$ cat config.mk
export PLATFORM = ihp-sg13g2
export DESIGN_NAME = fifo_wr_arbiter
export DESIGN_NICKNAME = d
export VERILOG_FILES = /design/src/rtl/fifo_wr_arbiter.sv
export SDC_FILE = /design/constraint.sdc
export NUM_CORES = 1
export LEC_CHECK = 0
export ABC_AREA = 1
export BUFFER_PORTS_ARGS = -buffer_cell sg13g2_buf_4
export CAP_MARGIN = 10
export CORE_UTILIZATION = 39
export DETAILED_ROUTE_END_ITERATION = 16
export GPL_ROUTABILITY_DRIVEN = 0
export PLACE_DENSITY = 0.9
export SYNTH_ARGS = -nofsm -noshare
export SYNTH_HDL_FRONTEND = slang
export SYNTH_SLANG_ARGS = --single-unit
$ cat constraint.sdc
create_clock -name clk -period 1.2 [get_ports clk]
set_input_delay 0.06 -clock clk [delete_from_list [all_inputs] [get_ports clk]]
set_output_delay 0.06 -clock clk [all_outputs]
set_load 0.02 [all_outputs]
$ cat src/rtl/fifo_wr_arbiter.sv
// fifo_wr_arbiter: round-robin, burst-limited arbiter sharing one FIFO write port.
//
// Ports:
//   clk        rising-edge clock
//   rst        asynchronous active-low reset
//   req_valid  per-requester beat available
//   req_data   per-requester beat data, requester i at [i*DATA_W +: DATA_W]
//   req_ready  per-requester beat accepted this cycle (combinational)
//   fifo_full  FIFO full flag
//   fifo_w_en  FIFO write enable (combinational)
//   fifo_data  FIFO write data, granted requester's slice (combinational)
//   grant      registered one-hot grant, zero when idle
//   busy       registered, high while a burst is in progress
//
// Optional feature macro: FIFO_ARB_PRIO_EN
//   When defined, requester 0 wins every idle arbitration it requests and does
//   not advance the round-robin pointer; the rest rotate as usual.

module fifo_wr_arbiter #(
  parameter int unsigned NREQ      = 4,
  parameter int unsigned DATA_W    = 32,
  parameter int unsigned MAX_BURST = 4
) (
  input  logic                     clk,
  input  logic                     rst,
  input  logic [NREQ-1:0]          req_valid,
  input  logic [NREQ*DATA_W-1:0]   req_data,
  output logic [NREQ-1:0]          req_ready,
  input  logic                     fifo_full,
  output logic                     fifo_w_en,
  output logic [DATA_W-1:0]        fifo_data,
  output logic [NREQ-1:0]          grant,
  output logic                     busy
);

  localparam int unsigned IDX_W  = $clog2(NREQ);
  localparam int unsigned BEAT_W = $clog2(MAX_BURST) + 1;

  typedef enum logic {
    IDLE  = 1'b0,
    BURST = 1'b1
  } state_t;

  state_t             r_state,     w_next_state;
  logic [IDX_W-1:0]   r_rr_ptr,    w_next_rr_ptr;
  logic [IDX_W-1:0]   r_grant_idx, w_next_grant_idx;
  logic [BEAT_W-1:0]  r_beat_cnt,  w_next_beat_cnt;
  logic [NREQ-1:0]    r_grant,     w_next_grant;
  logic               r_busy,      w_next_busy;

  logic               w_in_burst;
  logic               w_cur_valid;
  logic               w_accept;
  logic               w_sel_found;
  logic [IDX_W-1:0]   w_sel_idx;
  logic [IDX_W-1:0]   w_cand;
  logic [IDX_W-1:0]   w_rr_after;

  assign w_in_burst  = (r_state == BURST);
  assign w_cur_valid = req_valid[r_grant_idx];
  assign w_accept    = w_in_burst & w_cur_valid & ~fifo_full;
  assign w_rr_after  = (r_grant_idx == IDX_W'(NREQ - 1)) ? '0 : r_grant_idx + IDX_W'(1);

  // First valid requester at or after rr_ptr, wrapping modulo NREQ
  always_comb begin
    w_sel_found = 1'b0;
    w_sel_idx   = '0;
    w_cand      = '0;
`ifdef FIFO_ARB_PRIO_EN
    if (req_valid[0]) begin
      w_sel_found = 1'b1;
    end
`endif
    for (int k = 0; k < int'(NREQ); k++) begin
      w_cand = IDX_W'((int'(r_rr_ptr) + k) % int'(NREQ));
      if (!w_sel_found && req_valid[w_cand]) begin
        w_sel_found = 1'b1;
        w_sel_idx   = w_cand;
      end
    end
  end

  // Next-state logic
  always_comb begin
    w_next_state     = r_state;
    w_next_rr_ptr    = r_rr_ptr;
    w_next_grant_idx = r_grant_idx;
    w_next_beat_cnt  = r_beat_cnt;
    w_next_grant     = r_grant;
    w_next_busy      = r_busy;
    case (r_state)
      IDLE: begin
        if (w_sel_found) begin
          w_next_state            = BURST;
          w_next_grant_idx        = w_sel_idx;
          w_next_grant            = '0;
          w_next_grant[w_sel_idx] = 1'b1;
          w_next_beat_cnt         = '0;
          w_next_busy             = 1'b1;
        end
      end
      BURST: begin
        if (w_accept) begin
          w_next_beat_cnt = r_beat_cnt + BEAT_W'(1);
        end
        // Drained exit wins over a full-FIFO stall
        if (!w_cur_valid || (w_accept && r_beat_cnt == BEAT_W'(MAX_BURST - 1))) begin
          w_next_state = IDLE;
          w_next_grant = '0;
          w_next_busy  = 1'b0;
`ifdef FIFO_ARB_PRIO_EN
          if (r_grant_idx != '0) begin
            w_next_rr_ptr = w_rr_after;
          end
`else
          w_next_rr_ptr = w_rr_after;
`endif
        end
      end
      default: begin
        w_next_state = IDLE;
      end
    endcase
  end

  // State register
  always_ff @(posedge clk or negedge rst) begin
    if (!rst) begin
      r_state     <= IDLE;
      r_rr_ptr    <= '0;
      r_grant_idx <= '0;
      r_beat_cnt  <= '0;
      r_grant     <= '0;
      r_busy      <= 1'b0;
    end else begin
      r_state     <= w_next_state;
      r_rr_ptr    <= w_next_rr_ptr;
      r_grant_idx <= w_next_grant_idx;
      r_beat_cnt  <= w_next_beat_cnt;
      r_grant     <= w_next_grant;
      r_busy      <= w_next_busy;
    end
  end

  // Zero-latency write path from the granted requester
  always_comb begin
    req_ready = '0;
    fifo_data = '0;
    if (w_in_burst) begin
      req_ready[r_grant_idx] = ~fifo_full;
      fifo_data              = req_data[int'(r_grant_idx)*int'(DATA_W) +: DATA_W];
    end
  end

  assign fifo_w_en = w_accept;
  assign grant     = r_grant;
  assign busy      = r_busy;

endmodule

==> results of run 1 <==
-- worst max-delay path, stage by stage, from the launching register on --
cell      delay [ns]
dfrbpq_2        0.20
buf_2           0.09
xnor2_1         0.12
nor2_1          0.15
nor2_2          0.08
nand3_1         0.05
nand3_1         0.16
nor2_1          0.11
nand2_1         0.07
nand2_1         0.04
-- layer usage --
metal   GRT usage (%)  vias to the layer above
Metal1              -                     1310
Metal2           30.9                     1221
Metal3           18.9                       94
Metal4          0.368                        0
Metal5              0                        -
-- power by group through the flow --
stage               sequential (mW)  clock [mW]  combinational [mW]
floorplan                     0.972           0                2.07
global placement              0.993           0                3.74
detailed placement             1.00           0                3.82
CTS                           0.973       0.193                3.96
global route                   1.01       0.207                4.54
finish                        0.986       0.191                4.24
-- path summary, 6_finish.rpt --
check | start | slack [ns] | end | depth (start not counted)
worst max-delay path | r_rr_ptr[0]$_DFFE_PN0P_ | 0.02 | grant[0]$_DFFE_PN0P_ | 9
worst min-delay path | rst | 0.1 | r_state$_DFF_PN0_ | 1
worst max register to register | r_rr_ptr[0]$_DFFE_PN0P_ | 0.02 | grant[0]$_DFFE_PN0P_ | 9
worst min register to register | r_beat_cnt[1]$_DFFE_PN0P_ | 0.29 | r_beat_cnt[1]$_DFFE_PN0P_ | 2
max in group asynchronous | rst | 0.85 | busy$_DFFE_PN0P_ | 2
min in group clk | fifo_full | 0.17 | r_beat_cnt[2]$_DFFE_PN0P_ | 4
-- cell usage after synthesis, drive strengths merged --
library cell | number | area (sq um)
a22oi | 64 | 694
nand2 | 52 | 406
a21oi | 38 | 345
inv | 23 | 142
nor2 | 21 | 171
buf | 16 | 154
dfrbpq | 13 | 637
o21ai | 10 | 90.7
nand3 | 4 | 36.3
nor2b | 2 | 18.1
a21o | 1 | 12.7
and2 | 1 | 9.07
nand4 | 1 | 10.9
nor3 | 1 | 9.07
xnor2 | 1 | 14.5
xor2 | 1 | 14.5
-- cell usage in the layout (no fill, tap or decap), drive strengths merged --
master	Yosys	routed
buf	16	216
a22oi	64	64
nand2	52	52
a21oi	38	38
inv	23	24
nor2	21	21
dfrbpq	13	13
o21ai	10	10
nand3	4	4
nor2b	2	2
and2	1	1
xnor2	1	1
nand4	1	1
xor2	1	1
nor3	1	1
a21o	1	1
-- area by class of cell --
class                           instances  area [sq um]  area share (%)
Clock inverter                          1          5.44          0.0956
Timing Repair Buffer                  213          2970            52.2
Sequential cell                        13           642            11.3
Inverter                               23           147            2.58
Clock buffer                            3          43.5           0.765
Multi-Input combinational cell        197          1880            33.1
-- per-stage QoR --
step	utilization (%)	power [mW]	area [sq um]	instances
final	85.9	5.41	5690	450
after global routing	85.9	5.75	5690	450
after CTS	83.7	5.12	5550	445
after detailed placement	82.0	4.82	5440	439
after global placement	82.0	4.73	5440	439
after floorplan	-	3.04	2770	249
-- logic make-up after synthesis --
| logic type | after synthesis |
|---|---|
| and+or+nand+nor | 82 |
| buffers and inverters | 39 |
| AOI/OAI and AO/OA | 113 |
| xor gates and xnor gates | 2 |
| DFF | 13 |
-- what timing repair did --
item	4_1_cts	5_1_grt
resized for setup	16	27
endpoints found under the setup margin	35	41
setup buffers	2	5
pin swaps	0	8
gates cloned	0	0
-- sequential cells by signal (all words and copies together) (netlist names) --
signal and count:
grant 4, r_beat_cnt 3, r_grant_idx 2, r_rr_ptr 2
busy 1, r_state 1
==> impl_metrics.csv, run 1 <==
group,metric,value,unit
floorplanning,die_w,119,um
worst_setup_path,critPathCaptureType,"register",
routing,detail_route.wirelength.metal2,6.88,mm
logic_synthesis,yosys-mux-area-fraction,0,%
worst_setup_path,crit_type,"register to register",
place,post-place-ws,-0.0788,ns
logic_synthesis,seq_area_frac_synth,23.0,%
grt,grt_first_pass_wirelength,19.0,mm
sta,fmaxAchievable,850,MHz
logic_synthesis,number_of_library_cell_types_mapped_by_synthesis,21,
sta,hold_slack,0.0973,ns
logic_synthesis,yosysWarningCount,1,
floorplanning,coreArea,0.00663,sq mm
sta,timing_worst_slew_pin_value,0.182,ns
final_layout,finalNetCount,586,
pwr,power_frac_clock,3.5,%
logic_synthesis,ys_seq_elements,13,
logic_synthesis,synthesis.nets,384,
sta,grt_setup_unrepaired,"yes",
cts,clock_tree.htree_level_count,1,
sta,max_slew_violation_count,0,
worst_setup_path,worst-endpoint-arrival,1.24,ns
sta,period_needed,1.18,ns
run_status,run_status,"finished, final reports clean",
floorplanning,rows,21,
cts,post_cts_hold_buffer_count,0,
routing,drcViolationCount,0,
cts,max-clock-path-buffers,2,
pwr,p_sw_share,46.7,%
cts,tritoncts.num_buffers,3,
logic_synthesis,postSynthAreaPerCell,11.1,sq um
routing,dr_total_vias,2625,
floorplanning,tap_cells,0,
logic_synthesis,synth_compound_gate_area_share,41.3,%
final_layout,area_growth_syn_to_layout,106,%
pwr,power_switching,2.53,mW
routing,postRouteAntennaNets,0,
floorplanning,initial_util,41.7,%
pwr,internal_power,2.88,mW
grt,overflow,0,
pwr,vdd.ir_drop.worst,11500,uV
place,place.port_buffers,176,
sta,finalSetupTns,0,ns
min_path,worstHoldPathType,"primary input to asynchronous set/reset pin",
pwr,power_density,951,mW/mm^2
cts,path_clk_slew,0.05,ns
grt,grt_max_degree,9,
worst_setup_path,crit_path_max_fanout,4,
routing,wl_metal3,6.01,mm
floorplanning,dieArea,0.0142,sq mm
grt,grt_antenna_before_repair,0,
sta,finalHoldViolations,0,
sta,finalClockSkew,0.00336,ns
cts,clkLatencyLatePin,0.18,ns
logic_synthesis,synthXorXnorAreaFrac,1.05,%
logic_synthesis,post_synth_and_or_nand_nor_area_fraction,23.9,%
sta,relative_slew_slack,92.7,%
sta,fanout_violations,0,
sta,setup_viol,0,
worst_setup_path,timing.critical_path.from_type,"register",
logic_synthesis,syn_inst,249,
cts,root_buffer,"buf_4",
place,detailed_place_hpwl,11.7,mm
sta,period_share,98.0,%
routing,detail_route.wirelength,13.3,mm
grt,grt_usage,12.2,%
routing,detail_route.iter0.violations,122,
final_layout,layout.filler_cells,260,
sta,fin_ws,0.0240,ns
cts,numClockSinks,13,
floorplanning,die_h,119,um
logic_synthesis,synth_comb_area_leader,"compound AO/OA/AOI/OAI gates",
job,max_cap_viol_count,0,
final_layout,num_antenna_cells,0,
routing,wl_per_cell,29.6,um
pwr,power.share.combinational,78.3,%
floorplanning,io_pins,177,
cts,cts_tree,"done",
logic_synthesis,netlist_area,0.00277,sq mm
routing,detailedRoute.firstPassIterationCount,4,
worst_setup_path,cp.required,1.26,ns
grt,first_global_vias,2447,
routing,dr.max_layer_used,"Metal4",
final_layout,final_layout_size_suffix_gt1_share,53.1,%
routing,drt-vias-per-instance,5.83,
pwr,seq_power_share,18.2,%
pwr,static-leakage-power,126,nW
routing,wl_metal4,415,um
Power figures use the tool's default switching activity.
==> inputs of run 2 (changes only) <==
BUFFER_PORTS_ARGS = -buffer_cell sg13g2_buf_2   (was -buffer_cell sg13g2_buf_4)
==> run 2 against run 1 <==
Compared with the run above: fmax is 2.9% higher; sequential power is 0.5% lower; clock skew is 0.0095 ns higher; flip-flop and latch count stayed put; first-iteration DRC count is 43% higher; utilization is 16 points lower; clock power is 3% higher; non-clock buffer count is 4 lower; register-to-register slack better by 0.03 ns; setup slack better by 0.033 ns; via count is 1.8% lower; critical path type is now register to output pin; largest cell class unchanged.
==> impl_metrics.csv, run 2 (synthesis results as in run 1) <==
group,metric,value,unit
run_status,run_status,"finished, final reports clean",
pwr,static-leakage-power,154,nW
worst_setup_path,regToRegEndpoint,"grant[0]$_DFFE_PN0P_",
sta,fanout_violations,0,
final_layout,utilization,70.3,%
floorplanning,initial_util,41.7,%
final_layout,area_growth_syn_to_layout,68.5,%
floorplanning,tap_cells,0,
routing,wl_per_cell,26.8,um
cts,cts_tree,"done",
final_layout,final-seq-area,644,sq um
sta,fmaxAchievable,875,MHz
worst_setup_path,reg2regPathDepth,12,
floorplanning,die_h,119,um
worst_setup_path,crit_path_max_fanout,8,
place,place.port_buffers,176,
worst_setup_path,worst-endpoint-arrival,1.08,ns
pwr,p_sw_share,50.0,%
job,max_cap_viol_count,0,
grt,grt_usage,10.7,%
grt,grt_util_metal3,16.3,%
sta,period_needed,1.14,ns
worst_setup_path,rr_startpoint,"r_rr_ptr[0]$_DFFE_PN0P_",
floorplanning,io_pins,177,
routing,dr_total_vias,2578,
sta,grt_setup_unrepaired,"yes",
cts,tritoncts.num_buffers,3,
sta,timing_worst_slew_pin_value,0.218,ns
grt,grt_max_degree,9,
cts,max-clock-path-buffers,2,
final_layout,largest_reg_flops,4,
cts,post_cts_hold_buffer_count,0,
cts,path_clk_slew,0.06,ns
pwr,power_frac_clock,4.1,%
pwr,power.share.combinational,75.5,%
worst_setup_path,r2r_setup_slack,0.06,ns
final_layout,final_layout_size_suffix_gt1_share,51.3,%
grt,overflow,0,
place,post-place-ws,0.0602,ns
worst_setup_path,crit_type,"register to output pin",
grt,grt_antenna_before_repair,0,
routing,detailedRoute.firstPassIterationCount,4,
sta,setup_viol,0,
routing,detail_route.wirelength,12.0,mm
worst_setup_path,cp.required,1.14,ns
grt,first_global_vias,2433,
sta,relative_slew_slack,91.3,%
routing,detail_route.iter0.violations,175,
sta,fin_ws,0.0571,ns
final_layout,most_frequent_standard_cell_in_the_layout_excluding_fill_and_tap_cells,"buf_2",
sta,max_slew_violation_count,0,
grt,grt.metal2_usage,27.8,%
sta,finalHoldViolations,0,
final_layout,finalNetCount,582,
routing,postRouteAntennaNets,0,
floorplanning,rows,21,
routing,drt-vias-per-instance,5.78,
sta,finalClockSkew,0.0128,ns
cts,clkLatencyLatePin,0.18,ns
pwr,internal_power,2.40,mW
grt,grt_first_pass_wirelength,17.1,mm
cts,clock_tree.htree_level_count,1,
sta,period_share,95.2,%
pwr,power_switching,2.40,mW
pwr,power_density,1030,mW/mm^2
worst_setup_path,critPathCaptureType,"output pin",
floorplanning,coreArea,0.00663,sq mm
cts,root_buffer,"buf_4",
min_path,worstHoldPathType,"primary input to asynchronous set/reset pin",
routing,drcViolationCount,0,
grt,grt_use_metal4,0.200,%
cts,numClockSinks,13,
place,detailed_place_hpwl,10.5,mm
floorplanning,dieArea,0.0142,sq mm
place,place_inst,439,
final_layout,multiInputGateArea,0.00187,sq mm
pwr,seq_power_share,20.5,%
floorplanning,die_w,119,um
final_layout,num_antenna_cells,0,
final_layout,final-instance-count-excl-fill,446,
pwr,vdd.ir_drop.worst,15300,uV
final_layout,layout_common_cells,"184 x buf_2, 64 x a22oi_1, 39 x nand2_1",
worst_setup_path,timing.critical_path.from_type,"register",
grt,gr-max-usage-layer,"Metal2",
final_layout,layout.filler_cells,357,
==> run 2: changes by cell type in the layout (fill, tap and decap cells not counted), moves of 2 or more <==
cell / delta
buf_2: +170
nand2_1: +2
nand2_2: -2
buf_4: -177
buf_1: +4
==> run 2: layout make-up <==
cell class / instances / area share [%]
timing repair buffer: 209 / 41.8
multi-input combinational: 197 / 40.0
sequential: 13 / 13.8
inverter: 23 / 3.27
clock buffer: 3 / 0.934
clock inverter: 1 / 0.117
==> run 2: timing repair <==
action,in CTS,in global routing
gates resized for setup,17,19
setup buffers,0,3
endpoints found under the setup margin,32,42
pin swaps,0,4
==> run 2: worst max-delay path by stage <==
stage                               startpoint              endpoint
floorplan              r_rr_ptr[0]$_DFFE_PN0P_  grant[1]$_DFFE_PN0P_
finish              r_grant_idx[0]$_DFFE_PN0P_         fifo_data[25]
CTS                 r_grant_idx[0]$_DFFE_PN0P_         fifo_data[13]
global route        r_grant_idx[0]$_DFFE_PN0P_         fifo_data[25]
global placement       r_rr_ptr[0]$_DFFE_PN0P_  grant[3]$_DFFE_PN0P_
detailed placement     r_rr_ptr[0]$_DFFE_PN0P_  grant[3]$_DFFE_PN0P_
==> run 2: layer usage <==
| layer | wire [um] | vias to the layer above |
|---|---|---|
| Metal5 | 0 | - |
| Metal2 | 6000 | 1165 |
| Metal4 | 638 | 0 |
| Metal1 | - | 1300 |
| Metal3 | 5330 | 113 |
==> run 2: worst max-delay path: stages, from the launching register on <==
cell	delay, ns
dfrbpq_2	0.22
inv_2	0.06
nor2_2	0.06
buf_4	0.12
buf_4	0.12
a22oi_1	0.08
a21oi_1	0.10
buf_2	0.13
==> run 2: stage by stage <==
step                total power, mW  instance area, sq um  setup TNS, ns  hold slack [ns]
floorplan                      3.04                  2770              0            0.157
global placement               4.27                  4490              0            0.273
detailed placement             4.34                  4490              0            0.284
CTS                            4.61                  4570              0            0.108
global route                   5.13                  4660        -0.0622            0.108
finish                         4.80                  4660              0            0.105
==> run 2: power by group through the flow <==
stage,clock [mW],combinational [mW],sequential (mW)
global route,0.210,3.93,0.994
global placement,0,3.31,0.964
CTS,0.198,3.45,0.961
floorplan,0,2.07,0.972
detailed placement,0,3.36,0.970
finish,0.196,3.62,0.981
==> inputs of run 3 (changes only) <==
clock period = 1.3 ns   (was 1.2 ns; I/O delays follow)
==> run 3 against run 2 <==
Compared with the run above: flip-flop and latch count stayed put; design area is 3.3% lower; die area stayed put; routed wire length is 1.2% higher; worst hold slack better by 0.017 ns; sequential share of layout area is 0.39 points higher; highest routed layer unchanged.
==> impl_metrics.csv, run 3 (synthesis results as in run 1) <==
group,metric,value,unit
pwr,power,4.20,mW
routing,drt-vias-per-instance,5.94,
final_layout,largest_reg_flops,4,
grt,grt_util_metal3,16.3,%
worst_setup_path,crit_path_max_fanout,8,
floorplanning,tap_cells,0,
grt,grt.metal2_usage,28.2,%
cts,clock_tree.htree_level_count,1,
final_layout,layout_common_cells,"182 x buf_2, 64 x a22oi_1, 42 x nand2_1",
cts,path_clk_slew,0.05,ns
routing,wl_metal3,5.30,mm
floorplanning,dieArea,0.0142,sq mm
min_path,worstHoldPathType,"primary input to asynchronous set/reset pin",
sta,max_slew_violation_count,0,
routing,detailedRoute.firstPassIterationCount,4,
floorplanning,die_h,119,um
sta,finalClockSkew,0.00710,ns
routing,wl_per_cell,27.5,um
run_status,run_status,"finished, final reports clean",
worst_setup_path,critPathCaptureType,"output pin",
sta,fin_ws,0.0726,ns
final_layout,final-instance-count-excl-fill,441,
worst_setup_path,crit_path_start,"r_grant_idx[0]$_DFFE_PN0P_",
sta,timing_worst_slew_pin_value,0.225,ns
grt,grt_antenna_before_repair,0,
final_layout,num_antenna_cells,0,
floorplanning,die_w,119,um
grt,grt_first_pass_wirelength,17.0,mm
floorplanning,initial_util,41.7,%
routing,detail_route.iter0.violations,155,
worst_setup_path,crit_type,"register to output pin",
grt,grt_usage,10.8,%
cts,clkLatencyLatePin,0.18,ns
grt,first_global_vias,2366,
place,place_inst,436,
place,post-place-ws,0.138,ns
worst_setup_path,reg2regPathDepth,11,
sta,period_needed,1.23,ns
worst_setup_path,timing.critical_path.from_type,"register",
place,post_dp_cell_area,0.00442,sq mm
grt,overflow,0,
routing,postRouteAntennaNets,0,
cts,tritoncts.num_buffers,3,
routing,detail_route.wirelength,12.1,mm
sta,relative_slew_slack,91.0,%
place,detailed_place_hpwl,10.7,mm
sta,fmaxAchievable,815,MHz
worst_setup_path,worst-endpoint-arrival,1.16,ns
floorplanning,coreArea,0.00663,sq mm
final_layout,design_area,0.00451,sq mm
cts,numClockSinks,13,
routing,detail_route.wirelength.metal2,6.09,mm
routing,wl_metal4,721,um
sta,finalHoldViolations,0,
sta,fanout_violations,0,
grt,grt_use_metal4,0.100,%
final_layout,layout.filler_cells,382,
cts,max-clock-path-buffers,2,
final_layout,most_frequent_standard_cell_in_the_layout_excluding_fill_and_tap_cells,"buf_2",
pwr,power_density,932,mW/mm^2
floorplanning,rows,21,
floorplanning,io_pins,177,
worst_setup_path,cp.required,1.24,ns
final_layout,area_growth_syn_to_layout,63.0,%
place,place.port_buffers,176,
job,max_cap_viol_count,0,
cts,cts_tree,"done",
grt,grt_max_degree,9,
pwr,static-leakage-power,159,nW
pwr,vdd.ir_drop.worst,12900,uV
sta,period_share,94.4,%
sta,setup_viol,0,
routing,dr_total_vias,2620,
final_layout,finalNetCount,577,
worst_setup_path,rr_startpoint,"r_rr_ptr[0]$_DFFE_PN0P_",
cts,root_buffer,"buf_4",
routing,drcViolationCount,0,
grt,gr-max-usage-layer,"Metal2",
final_layout,final_layout_size_suffix_gt1_share,47.8,%
[run 3: changes by cell type in the layout (fill, tap and decap cells not counted), sizes merged]
cell  change
buf       -5
[run 3: area by class of cell]
cell class              count  area, sq um  area share (%)
multi-input cells         197         1840            40.8
clock inverters             1         5.44           0.121
flip-flops and latches     13          640            14.2
inverters                  23          147            3.26
clock buffers               3         43.5           0.965
repair buffers            204         1830            40.6
[run 3: critical path: stages (launching register included)]
cell and delay [ns]:
dfrbpq_2 0.22, inv_2 0.06, nor2_2 0.15, buf_1 0.21, a22oi_1 0.12, a21oi_1 0.09, buf_2 0.12
[run 3: path summary, 6_finish.rpt]
path	end	slack, ns
worst max-delay path	fifo_data[7]	0.07
worst min-delay path	r_beat_cnt[2]$_DFFE_PN0P_	0.12
worst max register to register	grant[3]$_DFFE_PN0P_	0.12
worst min register to register	r_beat_cnt[1]$_DFFE_PN0P_	0.28
max in group asynchronous	grant[3]$_DFFE_PN0P_	0.88
min in group clk	r_beat_cnt[2]$_DFFE_PN0P_	0.18
[run 3: power breakdown]
part	internal, mW	switching (mW)	total (mW)
combinational	1.16	1.97	3.13
sequential	0.797	0.101	0.898
clock	0.0876	0.0905	0.178
total	2.04	2.16	4.20
[run 3: timing repair]
item                                    in CTS  in global routing
pin swaps                                    0                  1
hold buffers                                 0                  0
resized for setup                            3                 12
cloned                                       0                  0
setup buffers                                0                  1
endpoints found under the setup margin      16                 32
[run 3: through the flow]
stage	setup TNS (ns)	utilization (%)	hold slack (ns)
global route	-0.0480	68.0	0.118
finish	0	68.0	0.122
global placement	0	66.6	0.271
CTS	0	67.5	0.121
floorplan	0	-	0.162
detailed placement	0	66.6	0.273
[run 3: per-layer routing]
metal | up-vias | part of all wire (%)
Metal1 | 1293 | -
Metal2 | 1190 | 50
Metal3 | 137 | 44
Metal4 | 0 | 6.0
Metal5 | - | 0
